===== config.mk =====
export PLATFORM = asap7
export DESIGN_NAME = norm_shifter
export DESIGN_NICKNAME = d
export VERILOG_FILES = /design/src/rtl/norm_shifter.sv
export SDC_FILE = /design/constraint.sdc
export NUM_CORES = 1
export LEC_CHECK = 0
export BUFFER_PORTS_ARGS = -buffer_cell BUFx2_ASAP7_75t_R
export CAP_MARGIN = 10
export CORE_UTILIZATION = 39
export CORNER = BC
export DETAILED_ROUTE_END_ITERATION = 12
export GPL_ROUTABILITY_DRIVEN = 0
export HOLD_SLACK_MARGIN = 8.0
export PLACE_DENSITY_LB_ADDON = 0.1
export SETUP_SLACK_MARGIN = 40.0
export SLEW_MARGIN = 20
export SYNTH_ARGS = -nofsm -noshare
export SYNTH_HDL_FRONTEND = slang
export SYNTH_SLANG_ARGS = --single-unit

===== constraint.sdc =====
# times in ps, capacitances in fF
create_clock -name clk -period 503 [get_ports clk]
set_input_delay 25.15 -clock clk [delete_from_list [all_inputs] [get_ports clk]]
set_output_delay 25.15 -clock clk [all_outputs]
set_load 5 [all_outputs]

===== src/rtl/norm_shifter.sv =====
// Leading-zero normalizer: shifts an operand left until its MSB is set and reports the shift count.
// Optional nibble fast path enabled by defining NORM_NIBBLE_EN.
module norm_shifter #(
  parameter int unsigned DATA_W = 32,
  localparam int unsigned CNT_W = $clog2(DATA_W) + 1
) (
  input  logic              clk,
  input  logic              rst,
  input  logic              in_valid,
  input  logic [DATA_W-1:0] data,
  output logic              in_ready,
  output logic              out_valid,
  input  logic              out_ready,
  output logic [DATA_W-1:0] norm_result,
  output logic [CNT_W-1:0]  lz_count,
  output logic              zero
);

  localparam logic [1:0] IDLE  = 2'd0;
  localparam logic [1:0] SHIFT = 2'd1;
  localparam logic [1:0] DONE  = 2'd2;

  logic [1:0]        state, state_nx;
  logic [DATA_W-1:0] work, work_nx;
  logic [CNT_W-1:0]  cnt, cnt_nx;
  logic              zf, zf_nx;

  // Next-state and working-register update
  always_comb begin
    state_nx = state;
    work_nx  = work;
    cnt_nx   = cnt;
    zf_nx    = zf;
    case (state)
      IDLE: begin
        if (in_valid && in_ready) begin
          work_nx = data;
          cnt_nx  = '0;
          zf_nx   = 1'b0;
          if (data == '0) begin
            zf_nx    = 1'b1;
            cnt_nx   = CNT_W'(DATA_W);
            state_nx = DONE;
          end else if (data[DATA_W-1]) begin
            state_nx = DONE;
          end else begin
            state_nx = SHIFT;
          end
        end
      end
      SHIFT: begin
`ifdef NORM_NIBBLE_EN
        if (work[DATA_W-1 -: 4] == 4'd0) begin
          work_nx = work << 4;
          cnt_nx  = cnt + CNT_W'(4);
          if (work[DATA_W-5]) state_nx = DONE;
        end else
`endif
        begin
          work_nx = work << 1;
          cnt_nx  = cnt + CNT_W'(1);
          if (work[DATA_W-2]) state_nx = DONE;
        end
      end
      DONE: begin
        if (out_valid && out_ready) state_nx = IDLE;
      end
      default: state_nx = IDLE;
    endcase
  end

  // State and registered outputs; results latch once on entry to DONE and hold until handshake
  always_ff @(posedge clk) begin
    if (rst) begin
      state       <= IDLE;
      work        <= '0;
      cnt         <= '0;
      zf          <= 1'b0;
      in_ready    <= 1'b0;
      out_valid   <= 1'b0;
      norm_result <= '0;
      lz_count    <= '0;
      zero        <= 1'b0;
    end else begin
      state     <= state_nx;
      work      <= work_nx;
      cnt       <= cnt_nx;
      zf        <= zf_nx;
      in_ready  <= (state_nx == IDLE);
      out_valid <= (state == DONE) && (state_nx == DONE);
      if ((state == DONE) && !out_valid) begin
        norm_result <= work;
        lz_count    <= cnt;
        zero        <= zf;
      end
    end
  end

endmodule

===== asap7_excerpts/config.mk =====
# Excerpt of asap7/config.mk
# A value set with ?= is a default, which the design's own settings replace.
export DONT_USE_CELLS          = *x1p*_ASAP7* *xp*_ASAP7*
export DONT_USE_CELLS          += SDF* ICG*
export MIN_ROUTING_LAYER       ?= M2
export MIN_CLK_ROUTING_LAYER   ?= M4
export MAX_ROUTING_LAYER       ?= M7

===== asap7_excerpts/tech.lef =====
# Excerpt of asap7/lef/asap7_tech_1x_201209.lef
LAYER M2
  TYPE ROUTING ;
  DIRECTION HORIZONTAL ;
  WIDTH 0.018 ;
  PITCH 0.045 0.036 ;
END M2
LAYER M3
  TYPE ROUTING ;
  DIRECTION VERTICAL ;
  PITCH 0.036 ;
  WIDTH 0.018 ;
END M3
LAYER M4
  TYPE ROUTING ;
  DIRECTION HORIZONTAL ;
  PITCH 0.048 ;
  WIDTH 0.024 ;
END M4
LAYER M5
  TYPE ROUTING ;
  DIRECTION VERTICAL ;
  PITCH 0.048 ;
  WIDTH 0.024 ;
END M5
LAYER M6
  TYPE ROUTING ;
  DIRECTION HORIZONTAL ;
  PITCH 0.064 ;
  WIDTH 0.032 ;
END M6
LAYER M7
  TYPE ROUTING ;
  DIRECTION VERTICAL ;
  PITCH 0.064 ;
  WIDTH 0.032 ;
  TYPE ROUTING ;
  DIRECTION VERTICAL ;
END M7
# Excerpt of asap7/lef/asap7sc7p5t_28_R_1x_220121a.lef
SITE asap7sc7p5t
  CLASS CORE ;
  SIZE 0.054 BY 0.270 ;
END asap7sc7p5t

===== asap7_excerpts/setRC.tcl =====
# Excerpt of asap7/setRC.tcl
# Resistance in kohm and capacitance in fF, per um of wire. Final timing uses extracted values instead.
set_layer_rc -layer M2 -resistance 4.62311E-02 -capacitance 1.84542E-01
set_layer_rc -layer M3 -resistance 3.63251E-02 -capacitance 1.53955E-01
set_layer_rc -layer M4 -resistance 2.03083E-02 -capacitance 1.89434E-01
set_layer_rc -layer M5 -resistance 1.93005E-02 -capacitance 1.71593E-01
set_layer_rc -layer M6 -resistance 1.18619E-02 -capacitance 1.76146E-01
set_layer_rc -layer M7 -resistance 1.25311E-02 -capacitance 1.47030E-01
set_wire_rc -signal -resistance 3.23151E-02 -capacitance 1.73323E-01
set_wire_rc -clock -resistance 5.13971E-02 -capacitance 1.44549E-01

===== asap7_excerpts/cells.lib =====
/* Excerpt of the cell library that the flow read, with its values unchanged. Cells: for some kinds
   of gate, the type with the most total area after synthesis of the first run. Some cells of the
   worst setup path after layout of the first run are included. Delay tables are given for some arcs
   of that path. The other tables are samples, cut to their first index points. Units and nominal
   conditions, the same in each file, are given once. Other cells, attributes and tables are
   omitted. */
/* asap7/lib/NLDM/asap7sc7p5t_AO_RVT_FF_nldm_211120.lib.gz */
library (asap7sc7p5t_AO_RVT_FF_nldm_211120) {
  delay_model : table_lookup;
  capacitive_load_unit (1,ff);
  leakage_power_unit : "1pW";
  time_unit : "1ps";
  voltage_unit : "1V";
  input_threshold_pct_fall : 50;
  input_threshold_pct_rise : 50;
  nom_temperature : 0;
  nom_voltage : 0.77;
  output_threshold_pct_fall : 50;
  output_threshold_pct_rise : 50;
  slew_lower_threshold_pct_fall : 10;
  slew_lower_threshold_pct_rise : 10;
  slew_upper_threshold_pct_fall : 90;
  slew_upper_threshold_pct_rise : 90;
  operating_conditions (PVT_0P77V_0C) {
    process : 1;
    temperature : 0;
    voltage : 0.77;
  }
  cell (AO221x1_ASAP7_75t_R) {
    area : 0.1458;
    leakage_power () {
      value : 77.6341;
    }
    pin (Y) {
      direction : output;
      function : "(A1 * A2) + (B1 * B2) + (C)";
      max_capacitance : 46.08;
    }
    pin (A1) {
      direction : input;
      capacitance : 0.524398;
    }
    pin (A2) {
      direction : input;
      capacitance : 0.490212;
    }
    pin (B1) {
      direction : input;
      capacitance : 0.570435;
    }
    pin (B2) {
      direction : input;
      capacitance : 0.537586;
    }
    pin (C) {
      direction : input;
      capacitance : 0.534412;
    }
  }
}
/* asap7/lib/NLDM/asap7sc7p5t_INVBUF_RVT_FF_nldm_220122.lib.gz */
library (asap7sc7p5t_INVBUF_RVT_FF_nldm_211120) {
  lu_table_template (delay_template_7x7_x1) {
    variable_1 : input_net_transition;
    variable_2 : total_output_net_capacitance;
  }
  cell (INVx1_ASAP7_75t_R) {
    area : 0.04374;
    leakage_power () {
      value : 32.6162;
    }
    pin (Y) {
      direction : output;
      function : "!A";
      max_capacitance : 46.08;
      timing () {
        related_pin : "A";
        timing_sense : negative_unate;
        timing_type : combinational;
        cell_fall (delay_template_7x7_x1) {
          index_1 ("5, 10, 20, 40, 80, 160, 320");
          index_2 ("0.72, 1.44, 2.88, 5.76, 11.52, 23.04, 46.08");
          values ( \
            "4.69356, 6.37879, 9.72935, 16.3992, 29.7051, 56.2699, 109.458", \
            "5.91043, 7.93671, 11.3697, 17.9746, 31.2557, 57.8164, 110.967", \
            "7.4414, 10.1602, 14.3589, 21.2492, 34.4354, 61.0358, 114.182", \
            "9.35102, 13.0167, 18.6943, 27.2499, 40.9069, 67.4718, 120.526", \
            "11.6061, 16.525, 24.021, 35.6269, 53.035, 80.1167, 133.667", \
            "14.0438, 20.6049, 30.6629, 45.8437, 69.4384, 104.651, 159.314", \
            "15.9662, 24.7547, 38.2493, 58.9832, 90.5531, 137.12, 207.424" \
          );
        }
      }
    }
    pin (A) {
      direction : input;
      capacitance : 0.683716;
    }
  }
}
/* asap7/lib/NLDM/asap7sc7p5t_OA_RVT_FF_nldm_211120.lib.gz */
library (asap7sc7p5t_OA_RVT_FF_nldm_211120) {
  power_lut_template (power_template_7x7_x1) {
    variable_1 : input_transition_time;
    variable_2 : total_output_net_capacitance;
  }
  cell (OA211x2_ASAP7_75t_R) {
    area : 0.11664;
    leakage_power () {
      value : 109.87;
    }
    pin (Y) {
      direction : output;
      function : "(A1 * B * C) + (A2 * B * C)";
      max_capacitance : 92.16;
      internal_power () {
        related_pin : "C";
        when : "(!A1 * A2 * B)";
        rise_power (power_template_7x7_x1) {
          index_1 ("5, 10");
          index_2 ("1.44, 2.88");
          values ( \
            "0.241871, 0.248194", \
            "0.239628, 0.245737" \
          );
        }
      }
    }
    pin (A1) {
      direction : input;
      capacitance : 0.541166;
    }
    pin (A2) {
      direction : input;
      capacitance : 0.570419;
    }
    pin (B) {
      direction : input;
      capacitance : 0.437017;
    }
    pin (C) {
      direction : input;
      capacitance : 0.447261;
    }
  }
}
/* asap7/lib/NLDM/asap7sc7p5t_SIMPLE_RVT_FF_nldm_211120.lib.gz */
library (asap7sc7p5t_SIMPLE_RVT_FF_nldm_250407) {
  lu_table_template (delay_template_7x7) {
    variable_1 : input_net_transition;
    variable_2 : total_output_net_capacitance;
  }
  cell (NAND2x1_ASAP7_75t_R) {
    area : 0.08748;
    cell_leakage_power : 73.0228;
    leakage_power () {
      value : 73.0228;
    }
    pin (Y) {
      direction : output;
      function : "(!A) + (!B)";
      max_capacitance : 46.08;
    }
    pin (A) {
      direction : input;
      capacitance : 1.07898;
    }
    pin (B) {
      direction : input;
      capacitance : 1.08055;
    }
  }
  cell (OR3x1_ASAP7_75t_R) {
    area : 0.08748;
    pin (Y) {
      direction : output;
      function : "(A) + (B) + (C)";
      max_capacitance : 46.08;
      timing () {
        related_pin : "C";
        timing_sense : positive_unate;
        timing_type : combinational;
        cell_fall (delay_template_7x7) {
          index_1 ("5, 10, 20, 40, 80, 160, 320");
          index_2 ("0.72, 1.44, 2.88, 5.76, 11.52, 23.04, 46.08");
          values ( \
            "19.7481, 22.3152, 26.5745, 33.9556, 47.627, 74.3527, 127.546", \
            "20.6325, 23.1986, 27.4568, 34.8433, 48.5186, 75.2448, 128.466", \
            "22.3352, 24.8895, 29.1497, 36.5426, 50.231, 76.9363, 130.167", \
            "24.8863, 27.5249, 31.9081, 39.4055, 53.1461, 79.8719, 133.097", \
            "28.8688, 31.6153, 36.1276, 43.787, 57.6517, 84.5071, 137.781", \
            "35.5537, 38.5003, 43.2339, 51.0964, 65.1403, 92.0723, 145.468", \
            "46.9844, 50.262, 55.4162, 63.687, 78.1133, 105.19, 158.615" \
          );
        }
      }
    }
    pin (A) {
      direction : input;
      capacitance : 0.653695;
    }
    pin (B) {
      direction : input;
      capacitance : 0.613187;
    }
    pin (C) {
      direction : input;
      capacitance : 0.646268;
    }
  }
}
/* asap7/lib/NLDM/asap7sc7p5t_SEQ_RVT_FF_nldm_220123.lib */
library (asap7sc7p5t_SEQ_RVT_FF_nldm_220123) {
  power_lut_template (passive_power_template_7x1) {
    variable_1 : input_transition_time;
  }
  cell (DFFHQNx1_ASAP7_75t_R) {
    area : 0.2916;
    leakage_power () {
      value : 150.698;
    }
    pin (QN) {
      direction : output;
      function : "IQN";
      max_capacitance : 46.08;
    }
    pin (CLK) {
      direction : input;
      capacitance : 0.52201;
      internal_power () {
        when : "(!D * !QN)";
        fall_power (passive_power_template_7x1) {
          index_1 ("5, 10, 20");
          values ( \
            "0.729938, 0.724046, 0.718802" \
          );
        }
      }
    }
    pin (D) {
      direction : input;
      capacitance : 0.62135;
    }
    ff (IQN,IQNN) {
      clocked_on : "CLK";
      next_state : "!D";
    }
  }
}

## After elaboration in Yosys (flattened, before gate mapping)

Cells that the tools add are included.

- Bitwise gates (word level): 0
- Equality and inequality tests: 4
- $mul: 0
- Mux-type cells: 12
- Reduce and logical (&&, ||, !) cells: 11
- Div/mod/pow operators: 0
- $add $sub $neg: 1
- Shift operators: 0
- Order comparisons: 0

Operator list:

| operator | number |
|---|---|
| 32-bit one-hot mux with 2 select lines | 1 |
| 32-bit logical NOT | 1 |
| 32-bit two-way mux | 1 |
| 6-bit two-way mux | 2 |
| 6-bit one-hot mux with 2 select lines | 1 |
| 2-bit two-way mux | 5 |
| 6-bit by 1-bit adder with 6-bit output (second input constant) | 1 |
| 2-bit one-hot mux with 3 select lines | 1 |
| 2-bit equality test (second input constant) | 2 |
| 1-bit logical AND | 4 |
| 2-bit logical NOT | 2 |
| 2-bit AND reduction | 2 |
| 2-bit by 1-bit equality test with 1-bit output (second input constant) | 1 |
| 2-bit != test (second input constant) | 1 |
| 2-bit nonzero test | 1 |
| 1-bit logical NOT | 1 |
| 1-bit two-way mux | 1 |

- Bits in registers: 82
- Bits in writable memories: 0
- Input bits: 36
- ROM bits: 0
- Latch bits: 0
- Word-level logic and storage cells: 37
- Memories kept: 0

## Longest topological paths before layout

Gate-level depths: netlist of the first run.

- Word-level depth: 6
- Depth in mapped cells: 7
- Depth with buffers taken out: 5

## Worst setup path after synthesis of the first run

No wires, ideal clock.

- Kind: flip-flop to flip-flop
- Start point: register in_ready
- End point: register work[0]
- Setup slack: 334.0 ps
- Data required time: 488.0 ps
- Buffers on the path: 1
- Stages on the path, launching flop included: 6
- Data arrival time: 154.0 ps
- Setup time: 15.0 ps
- Period minus slack after synthesis: 169.0 ps
- Cell sequence: DFFHQNx1 > INVx1 > AND4x1 > BUFx2 > AO22x1 > AND2x2

- Word-level cells in the longest chain between the ends: 3

RTL lines:

| item | RTL line | source |
|---|---|---|
| start: declaration | 11 | `output logic in_ready,` |
| start signal: assignment | 89 | `in_ready <= (state_nx == IDLE);` |
| 1-bit logical AND | 36 | `if (in_valid && in_ready) begin` |
| 2-bit != test (no source line) | - |  |
| 2-bit AND reduction (no source line) | - |  |
| end signal: assignment | 86 | `work <= work_nx;` |
| end: declaration | 24 | `logic [DATA_W-1:0] work, work_nx;` |

Every way passes these cells.
A chain may end at the register's enable or synchronous reset.

## Worst setup path in the final report of the first run

- Start point: register state[1]
- End point: register cnt[5]

- Word-level cells in the longest chain between the ends: 3

RTL lines:

| item | RTL line | source |
|---|---|---|
| start: declaration | 23 | `logic [1:0] state, state_nx;` |
| start signal: assignment | 85 | `state <= state_nx;` |
| 2-bit by 1-bit equality test with 1-bit output or 2-bit logical NOT (tied branches) | 34 | `case (state)` |
| 2-bit nonzero test (no source line) or 2-bit != test (tied branches) | - |  |
| 2-bit AND reduction (no source line) | - |  |
| end signal: assignment | 87 | `cnt <= cnt_nx;` |
| end: declaration | 25 | `logic [CNT_W-1:0] cnt, cnt_nx;` |

Parallel ways exist; a longest one is shown, timed or not.

## Use of the excerpt's cells after synthesis of the first run

Cells by type:

| cell | number | area of all instances (µm²) |
|---|---|---|
| DFFHQNx1 | 82 | 23.911 |
| OA211x2 | 43 | 5.016 |
| AO221x1 | 31 | 4.520 |
| NAND2x1 | 44 | 3.849 |
| INVx1 | 85 | 3.718 |
| OR3x1 | 8 | 0.700 |
| types not in the excerpt (17) | 97 | 9.739 |
| total | 390 | 51.453 |

## Slew, load and delay along the final worst setup path of the first run

With extracted wires. A load is pins plus wire; the timer also models wire resistance, so a delay can differ from the table's value at that load.

- Kind: flip-flop to flip-flop
- Launch clock arrival: 46.4 ps

Arcs:

| cell | pins | edge in and out | wire delay to the input (ps) | input slew (ps) | fanout | load (fF) | arc delay (ps) | output arrival (ps) |
|---|---|---|---|---|---|---|---|---|
| DFFHQNx1 | CLK -> QN | rise -> rise | 0.0 | 17.2 | 8 | 6.64 | 57.1 | 103.6 |
| AND4x1 | A -> Y | rise -> rise | 0.8 | 48.3 | 36 | 26.66 | 95.4 | 199.8 |
| INVx1 | A -> Y | rise -> fall | 4.4 | 173.7 | 2 | 1.75 | 23.1 | 227.3 |
| OR3x1 | C -> Y | fall -> fall | 0.1 | 35.8 | 2 | 2.73 | 30.8 | 258.2 |
| AOI21x1 | A1 -> Y | fall -> rise | 0.2 | 19.2 | 1 | 0.68 | 9.3 | 267.7 |

- Data arrival time: 267.7 ps
- Data required time: 536.7 ps
- Setup slack: 268.9 ps

==> flow_metrics.env, run 1 <==
export IMPL_synth_simple_area_share_pct=12.8
export IMPL_timing_rr_start="state[1]"
export IMPL_synth_avg_cell_area_um2=0.132
export IMPL_power_density_nw_per_um2=8790
export IMPL_min_delay_start="data[31]"
export IMPL_fin_skew_ps=2.75
export IMPL_grt_use_m2_pct=15.7
export IMPL_drc=0
export IMPL_grt_pass1_wl_mm=1.58
export IMPL_grt_busiest_layer="M2"
export IMPL_finalSetupTns_ps=0
export IMPL_io_pins=77
export IMPL_first_iter_violations=107
export IMPL_synth_seq_cells=82
export IMPL_overflow=0
export IMPL_gr_usage_all_layers_pct=6.77
export IMPL_crit_path_end_kind="register"
export IMPL_diodes=0
export IMPL_syn_inst=390
export IMPL_clockBufferDepth=2
export IMPL_netlist_area_um2=51.5
export IMPL_synth_compound_area_share_pct=29.2
export IMPL_cap_violations=0
export IMPL_synth_main_ff_cell="DFFHQNx1"
export IMPL_hpwl_um=646
export IMPL_fin_crit_ps=234
export IMPL_clock_latency_ps=47
export IMPL_grt_max_degree=79
export IMPL_finalHoldViolations=0
export IMPL_cp_arrival_ps=268
export IMPL_finish_utilization_pct=47.7
export IMPL_vias=3625
export IMPL_wl_um=986
export IMPL_die_y_um=13.5
export IMPL_synth_area_leader_cell="DFFHQNx1"
export IMPL_grt_pass1_vias=3436
export IMPL_synthXorXnorAreaFrac_pct=0
export IMPL_critical_path_class="reg2reg"
export IMPL_drive_gt1_share_pct=36.1
export IMPL_m4_usage_pct=2.38
export IMPL_min_path_type="in2reg"
export IMPL_worstMarginPinSlew_ps=185
export IMPL_drv_slew=0
export IMPL_port_buffer_count=76
export IMPL_start_util_pct=39.6
export IMPL_period_share_pct=46.5
export IMPL_die_area_um2=182
export IMPL_final_cell_mix="BUFx2, INVx1, DFFHQNx1"
export IMPL_root_buffer="BUFx4"
export IMPL_cts_inserted_buffers=9
export IMPL_cts_tree="done"
export IMPL_cts_resized=0
export IMPL_rrSetupSlack_ps=269
export IMPL_cp_start_kind="register"
export IMPL_fp_coreArea_um2=130
export IMPL_ys_async_sr_fraction_pct=0
export IMPL_crit_start="state[1]"
export IMPL_synth_top_cells_by_area="DFFHQNx1, OA211x2, AO221x1"
export IMPL_rsz0062_at_grt="false"
export IMPL_post_drt_wl_per_cell_um=1.73
export IMPL_viasPerCell=6.35
export IMPL_slew_headroom_pct=42.3
export IMPL_critPathMaxFanout=36
export IMPL_die_width_um=13.5
export IMPL_final_common_cell="BUFx2"
export IMPL_ys_warnings_count=1
export IMPL_clock_fmax_mhz=4270
export IMPL_yosysSeqAreaShare_pct=46.5
export IMPL_synth_adder_area_share_pct=0
export IMPL_ant_nets=0
export IMPL_use_m3_pct=12.1
export IMPL_dr_pass1_iters=4
export IMPL_path_clk_slew_ps=18
export IMPL_p_leak_nw=36.4
export IMPL_setup_viol=0
export IMPL_status="completed"
export IMPL_synth_top_cell_area_share_pct=46.5
export IMPL_clock_sinks=82
export IMPL_ir_drop_mv=2.18
export IMPL_area_delta_synth_final_pct=20.3
export IMPL_synth_comb_area_leader="compound AO/OA/AOI/OAI gates"
export IMPL_syn_num_nets=426
export IMPL_cts_htree_levels=3
export IMPL_layout_nets=519
export IMPL_rows=42
export IMPL_cp_required_ps=537
export IMPL_yosysUniqueCellTypes=23
[final cells by class]
cell class,count,area (µm²)
Clock inverter,1,0.0729
Tap cell,84,2.45
Timing Repair Buffer,110,8.53
Sequential cell,82,23.9
Fill cell,689,67.9
Multi-Input combinational cell,195,21.7
Clock buffer,14,1.57
Inverter,85,3.72
[kinds of logic after synthesis]
logic type / after synthesis
AOI/OAI and AO/OA: 122
buffers and inverters: 113
DFF: 82
and+or+nand+nor: 73
[Yosys cell counts (all sizes together), types with 2 or more instances]
cell / instances
INV: 85
DFFHQN: 82
NAND2: 44
OA211: 43
AOI21: 38
AO221: 31
BUF: 28
OR4: 9
OR3: 8
AND2: 5
AO21: 5
AND3: 2
OR5: 2
[state kept, by name (all words and copies together) (netlist names)]
signal       count
work            32
lz_count         6
zf               1
state            2
norm_result     32
zero             1
cnt              6
in_ready         1
out_valid        1
[final timing paths]
kind | cells after the start | end
worst max-delay path | 4 | cnt[5]
worst min-delay path | 4 | work[31]
worst max register to register | 4 | cnt[5]
worst min register to register | 1 | work[31]
[through the flow]
stage	setup slack (ps)	hold WS [ps]	power (mW)	instances	instance area [µm²]
global placement	242	39.2	0.394	523	57.4
CTS	250	8.81	0.549	569	61.3
floorplan	334	36.6	0.372	390	51.5
global route	259	8.27	0.560	571	61.9
finish	269	10.1	0.544	571	61.9
detailed placement	241	39.2	0.394	523	57.4
[layer usage]
layer	wire, µm	share of wire [%]
M2	428	43
M3	438	44
M4	70	7.1
M5	50	5.1
M6	0	0
M7	0	0
[timing repair]
| item | 4_1_cts | 5_1_grt |
|---|---|---|
| setup buffers | 0 | 0 |
| endpoints found under the hold margin | 31 | 0 |
| hold buffers | 31 | 0 |
[report_power, final]
part | total (mW) | internal, mW | switching (mW)
clock | 0.155 | 0.0739 | 0.0812
combinational | 0.0969 | 0.0423 | 0.0546
sequential | 0.292 | 0.276 | 0.0163
[critical path, cell delays in order (launching register included)]
cell      delay, ps
DFFHQNx1         57
AND4x1           95
INVx1            23
OR3x1            31
AOI21x1           9
(Power assumes the default switching activity.)
==> run 2: changes to the inputs <==
- ABC_AREA: unset -> 1
- clock period: 503 -> 250 ps (I/O delays scaled with it)
==> run 2 against run 1 <==
Net effect: utilization increased by 3.2 points; first-iteration DRC count down 4.7%; sequential share of layout area fell by 4.6 points; global-route usage up 0.40 points; non-clock buffer count grew 67; worst setup slack got worse by 210 ps; synthesized cell count rose by 14%; via count is 15% higher; highest routed layer unchanged.
==> flow_metrics.env, run 2 <==
export IMPL_synth_top_cells_by_area="DFFHQNx1, OA211x2, NAND2x1"
export IMPL_port_buffer_count=76
export IMPL_netlist_area_um2=55.6
export IMPL_yosysSeqAreaShare_pct=43.0
export IMPL_io_pins=77
export IMPL_hpwl_um=714
export IMPL_start_util_pct=40.3
export IMPL_min_path_cells=4
export IMPL_final_cell_mix="BUFx2, INVx1, NAND2x1"
export IMPL_min_delay_start="data[11]"
export IMPL_cp_start_kind="register"
export IMPL_cp_required_ps=291
export IMPL_overflow=0
export IMPL_synth_area_leader_cell="DFFHQNx1"
export IMPL_hold_worst_slack_ps=9.18
export IMPL_clock_fmax_mhz=5180
export IMPL_multi_input_area_um2=24.9
export IMPL_root_buffer="BUFx4"
export IMPL_wl_mm=1.09
export IMPL_first_iter_violations=102
export IMPL_grt_use_m2_pct=15.2
export IMPL_syn_num_nets=482
export IMPL_grt_busiest_layer="M2"
export IMPL_placedInstanceArea_um2=61.8
export IMPL_post_drt_wl_per_cell_um=1.57
export IMPL_crit_path_end_kind="register"
export IMPL_worstPathCellList="NOR2x2, INVx2, OA21x2, OA211x2, BUFx2"
export IMPL_cts_setup_buffers=0
export IMPL_slew_headroom_pct=71.5
export IMPL_filler_cell_count=787
export IMPL_rrSetupSlack_ps=57
export IMPL_synth_common_cells="INVx1, NAND2x1, DFFHQNx1"
export IMPL_cts_resized=0
export IMPL_setup_viol=0
export IMPL_ys_async_sr_fraction_pct=0
export IMPL_diodes=0
export IMPL_timing_rr_start="state[0]"
export IMPL_area_delta_synth_final_pct=26.3
export IMPL_grt_pass1_vias=4147
export IMPL_synth_main_ff_cell="DFFHQNx1"
export IMPL_path_clk_slew_ps=19
export IMPL_m4_usage_pct=2.40
export IMPL_die_width_um=13.9
export IMPL_clock_sinks=82
export IMPL_p_leak_nw=42.8
export IMPL_dp_cells=590
export IMPL_synth_avg_cell_area_um2=0.125
export IMPL_drive_gt1_share_pct=51.2
export IMPL_layout_nets=644
export IMPL_final_common_cell="BUFx2"
export IMPL_drv_slew=0
export IMPL_grt_pass1_wl_mm=1.81
export IMPL_synth_seq_cells=82
export IMPL_worst_hold_path_endpoint="work[11]"
export IMPL_setup_ws_ps=56.8
export IMPL_cap_violations=0
export IMPL_synth_top_cell_area_share_pct=43.0
export IMPL_ant_nets=0
export IMPL_cts_htree_levels=3
export IMPL_fin_area_um2=70.2
export IMPL_finalSetupTns_ps=0
export IMPL_grt_max_degree=49
export IMPL_clock_latency_ps=47
export IMPL_cts_tree="done"
export IMPL_crit_slowest_cell="DFFHQNx1"
export IMPL_hold_buffers=81
export IMPL_reg_top3="norm_result x32, work x32"
export IMPL_critPathTopFamily="buffers and inverters"
export IMPL_dr_pass1_iters=3
export IMPL_critical_path_class="reg2reg"
export IMPL_seqCellArea_um2=23.9
export IMPL_rows=43
export IMPL_cp_arrival_ps=234
export IMPL_drc=0
export IMPL_preCtsSetupSlack_ps=65.0
export IMPL_viasPerCell=5.98
export IMPL_synth_most_common_cell="INVx1"
export IMPL_die_area_um2=194
export IMPL_fin_crit_ps=193
export IMPL_period_share_pct=77.3
export IMPL_finalHoldViolations=0
export IMPL_fp_coreArea_um2=138
export IMPL_worst_path_buf_inv=2
export IMPL_worstMarginPinSlew_ps=91.1
export IMPL_stdcell_count=697
export IMPL_use_m3_pct=14.1
export IMPL_reg2reg_to="work[10]"
export IMPL_die_y_um=13.9
export IMPL_syn_inst=446
export IMPL_rsz0062_at_grt="false"
export IMPL_min_path_type="in2reg"
export IMPL_r2r_worst_path_cells=5
export IMPL_ys_warnings_count=1
export IMPL_critPathMaxStageDelay_ps=56
export IMPL_clockBufferDepth=2
export IMPL_vias=4170
export IMPL_cts_inserted_buffers=9
export IMPL_status="completed"
export IMPL_yosysUniqueCellTypes=25
export IMPL_critPathMaxFanout=33
export IMPL_ir_drop_mv=5.23
export IMPL_fin_skew_ps=2.42
export IMPL_gr_usage_all_layers_pct=7.17
export IMPL_power_density_nw_per_um2=18100
[run 2: layout make-up]
type	count	share of cell area (%)
clock buffer	13	2.30
inverter	90	5.75
sequential	82	34.0
tap	86	3.57
clock inverter	1	0.104
timing repair buffer	177	18.7
multi-input combinational	248	35.5
[run 2: cells by family after synthesis]
| group | Yosys count | synth area share (%) |
|---|---|---|
| buffers and inverters | 116 | 12.1 |
| DFF | 82 | 43.0 |
| and+or+nand+nor | 126 | 20.3 |
| AOI/OAI and AO/OA | 122 | 24.6 |
[run 2: per-layer routing]
metal | share of wire [%] | wire length, µm
M2 | 42 | 459
M3 | 46 | 508
M4 | 6.7 | 73
M5 | 4.8 | 52
M6 | 0 | 0
M7 | 0 | 0
[run 2: per-stage QoR]
stage	power (mW)	util, %
after CTS	1.27	50.3
after global placement	0.923	44.8
after floorplan	0.874	-
after detailed placement	0.923	44.8
after global routing	1.31	50.9
final	1.27	50.9
[run 2: worst min-delay path, cell delays in order]
cell and delay (ps):
BUFx2 10, BUFx2 13, BUFx2 13, OA211x2 21
[run 2: report_power, final]
part,internal (mW),switching (mW)
Sequential,0.574,0.0356
Clock,0.161,0.167
Combinational,0.166,0.167
[run 2: worst max-delay path by stage]
stage | start | to | slack [ps] | cells after the start
2_1_floorplan | state[0] | lz_count[1] | 85 | 6
3_3_place_gp | state[0] | work[18] | 67 | 4
3_5_place_dp | state[0] | work[18] | 65 | 4
4_1_cts | state[0] | work[8] | 57 | 5
5_1_grt | state[0] | work[10] | 48 | 5
6_report | state[0] | work[10] | 57 | 5
==> run 3: changes to the inputs <==
- clock period: 250 -> 190 ps (I/O delays scaled with it)
==> run 3 against run 2 <==
Net effect: non-clock buffer count is 39 higher; routed wire length is 16% higher; power is 39% higher; global-route usage is 1.1 points higher; sequential share of layout area is 2.8 points lower; clock power is 40% higher; clock skew is 0.26 ps higher; die area stayed put; utilization is 4.6 points higher; via count is 5.9% higher; count of clock-buffer cells in the layout is 2 higher; sequential power is 32% higher.
==> flow_metrics.env, run 3 (synthesis results as in run 2) <==
export IMPL_pwr_share_clk_pct=25.9
export IMPL_grt_max_degree=80
export IMPL_area_delta_synth_final_pct=37.8
export IMPL_m4_usage_pct=2.40
export IMPL_p_sw_mw=0.517
export IMPL_power_density_nw_per_um2=23100
export IMPL_crit_path_end_kind="register"
export IMPL_io_pins=77
export IMPL_combPwrFrac_pct=28.7
export IMPL_final_common_cell="BUFx2"
export IMPL_hpwl_um=705
export IMPL_cp_required_ps=230
export IMPL_die_width_um=13.9
export IMPL_cp_arrival_ps=204
export IMPL_critPathTopFamily="flip-flops"
export IMPL_fin_crit_ps=164
export IMPL_port_buffer_count=76
export IMPL_grt_pass1_vias=4385
export IMPL_critPathMaxStageDelay_ps=49
export IMPL_vias=4415
export IMPL_p_total_mw=1.77
export IMPL_die_area_um2=194
export IMPL_worstMarginPinSlew_ps=124
export IMPL_drive_gt1_share_pct=57.0
export IMPL_status="completed"
export IMPL_drc=0
export IMPL_min_path_type="in2reg"
export IMPL_diodes=0
export IMPL_swShare_pct=29.2
export IMPL_clock_latency_ps=48
export IMPL_viasPerCell=5.95
export IMPL_start_util_pct=40.3
export IMPL_grt_use_m2_pct=18.7
export IMPL_grt_busiest_layer="M2"
export IMPL_overflow=0
export IMPL_critical_path_class="reg2reg"
export IMPL_setup_viol=0
export IMPL_dr_pass1_iters=4
export IMPL_p_leak_nw=51.9
export IMPL_cts_tree="done"
export IMPL_cts_htree_levels=3
export IMPL_ant_nets=0
export IMPL_cp_start_kind="register"
export IMPL_fp_coreArea_um2=138
export IMPL_use_m3_pct=15.6
export IMPL_drv_slew=0
export IMPL_root_buffer="BUFx4"
export IMPL_clock_fmax_mhz=6100
export IMPL_gr_usage_all_layers_pct=8.22
export IMPL_fin_skew_ps=2.68
export IMPL_period_share_pct=86.3
export IMPL_cts_inserted_buffers=9
export IMPL_finalSetupTns_ps=0
export IMPL_rows=43
export IMPL_cap_violations=0
export IMPL_die_y_um=13.9
export IMPL_layout_nets=688
export IMPL_clockBufferDepth=2
export IMPL_ir_drop_mv=6.58
export IMPL_slew_headroom_pct=61.3
export IMPL_finalHoldViolations=0
export IMPL_post_drt_wl_per_cell_um=1.71
export IMPL_first_iter_violations=101
export IMPL_wl_mm=1.27
export IMPL_clock_sinks=82
export IMPL_worstPathCellList="BUFx6f, AO21x2, BUFx4, NAND2x1, OA211x2"
export IMPL_critPathMaxFanout=6
export IMPL_final_cell_mix="BUFx2, INVx1, DFFHQNx1"
export IMPL_path_clk_slew_ps=18
export IMPL_crit_slowest_cell="DFFHQNx2"
export IMPL_grt_pass1_wl_mm=2.03
export IMPL_p_int_mw=1.25
export IMPL_pwr_share_seq_pct=45.4
export IMPL_reg_top3="norm_result x32, work x32"
export IMPL_worst_path_buf_inv=2
export IMPL_rsz0062_at_grt="true"
==> run 3: power groups by stage <==
stage          registers [mW]  logic [mW]  clock network (mW)
2_1_floorplan           0.823       0.340                   0
3_3_place_gp            0.826       0.391                   0
3_5_place_dp            0.826       0.391                   0
4_1_cts                 0.802       0.492               0.464
5_1_grt                 0.806       0.532               0.483
6_report                0.803       0.507               0.458
==> run 3: worst paths after layout <==
check / slack, ps / start / end / cells past startpoint
worst max register to register: 26 / state[0] / work[23] / 5
worst min register to register: 46 / cnt[4] / cnt[4] / 1
worst min-delay path: 13 / data[0] / work[0] / 5
worst max-delay path: 26 / state[0] / work[23] / 5
==> run 3: worst register-to-register path, stage delays in order, from the launching register on <==
cell and delay, ps:
DFFHQNx2 49, BUFx6f 18, AO21x2 29, BUFx4 31, NAND2x1 9, OA211x2 20
==> run 3: layout make-up <==
type / count / area [µm²]
clock buffers: 15 / 1.85
fillers: 724 / 61.3
inverters: 90 / 4.17
multi-input cells: 249 / 25.9
flip-flops and latches: 82 / 23.9
well taps: 86 / 2.51
repair buffers: 216 / 17.8
repair inverters: 4 / 0.379
==> run 3: layer usage <==
metal	routed length [µm]	up-vias
M2	528	2323
M1	-	1840
M5	55	0
M4	95	50
M7	0	-
M3	592	202
M6	0	0
==> run 3: timing repair <==
action / 4_1_cts / 5_1_grt
endpoints found under the hold margin: 38 / 0
resized for setup: 44 / 16
hold buffers: 102 / 0
setup buffers: 9 / 6
pin swaps: 35 / 17
cloned: 16 / 3
setup endpoints to repair: 78 / 81
==> run 3: through the flow <==
| stage | setup WS (ps) | hold slack (ps) | cell area [µm²] | util (%) | instances |
|---|---|---|---|---|---|
| floorplan | 29.8 | 4.23 | 56.3 | - | 446 |
| global placement | 22.9 | 22.6 | 62.1 | 45.0 | 591 |
| detailed placement | 20.1 | 23.0 | 62.1 | 45.0 | 591 |
| CTS | 31.3 | 11.3 | 75.1 | 54.4 | 733 |
| global route | 23.1 | 11.1 | 76.6 | 55.5 | 742 |
| finish | 26.1 | 12.7 | 76.6 | 55.5 | 742 |
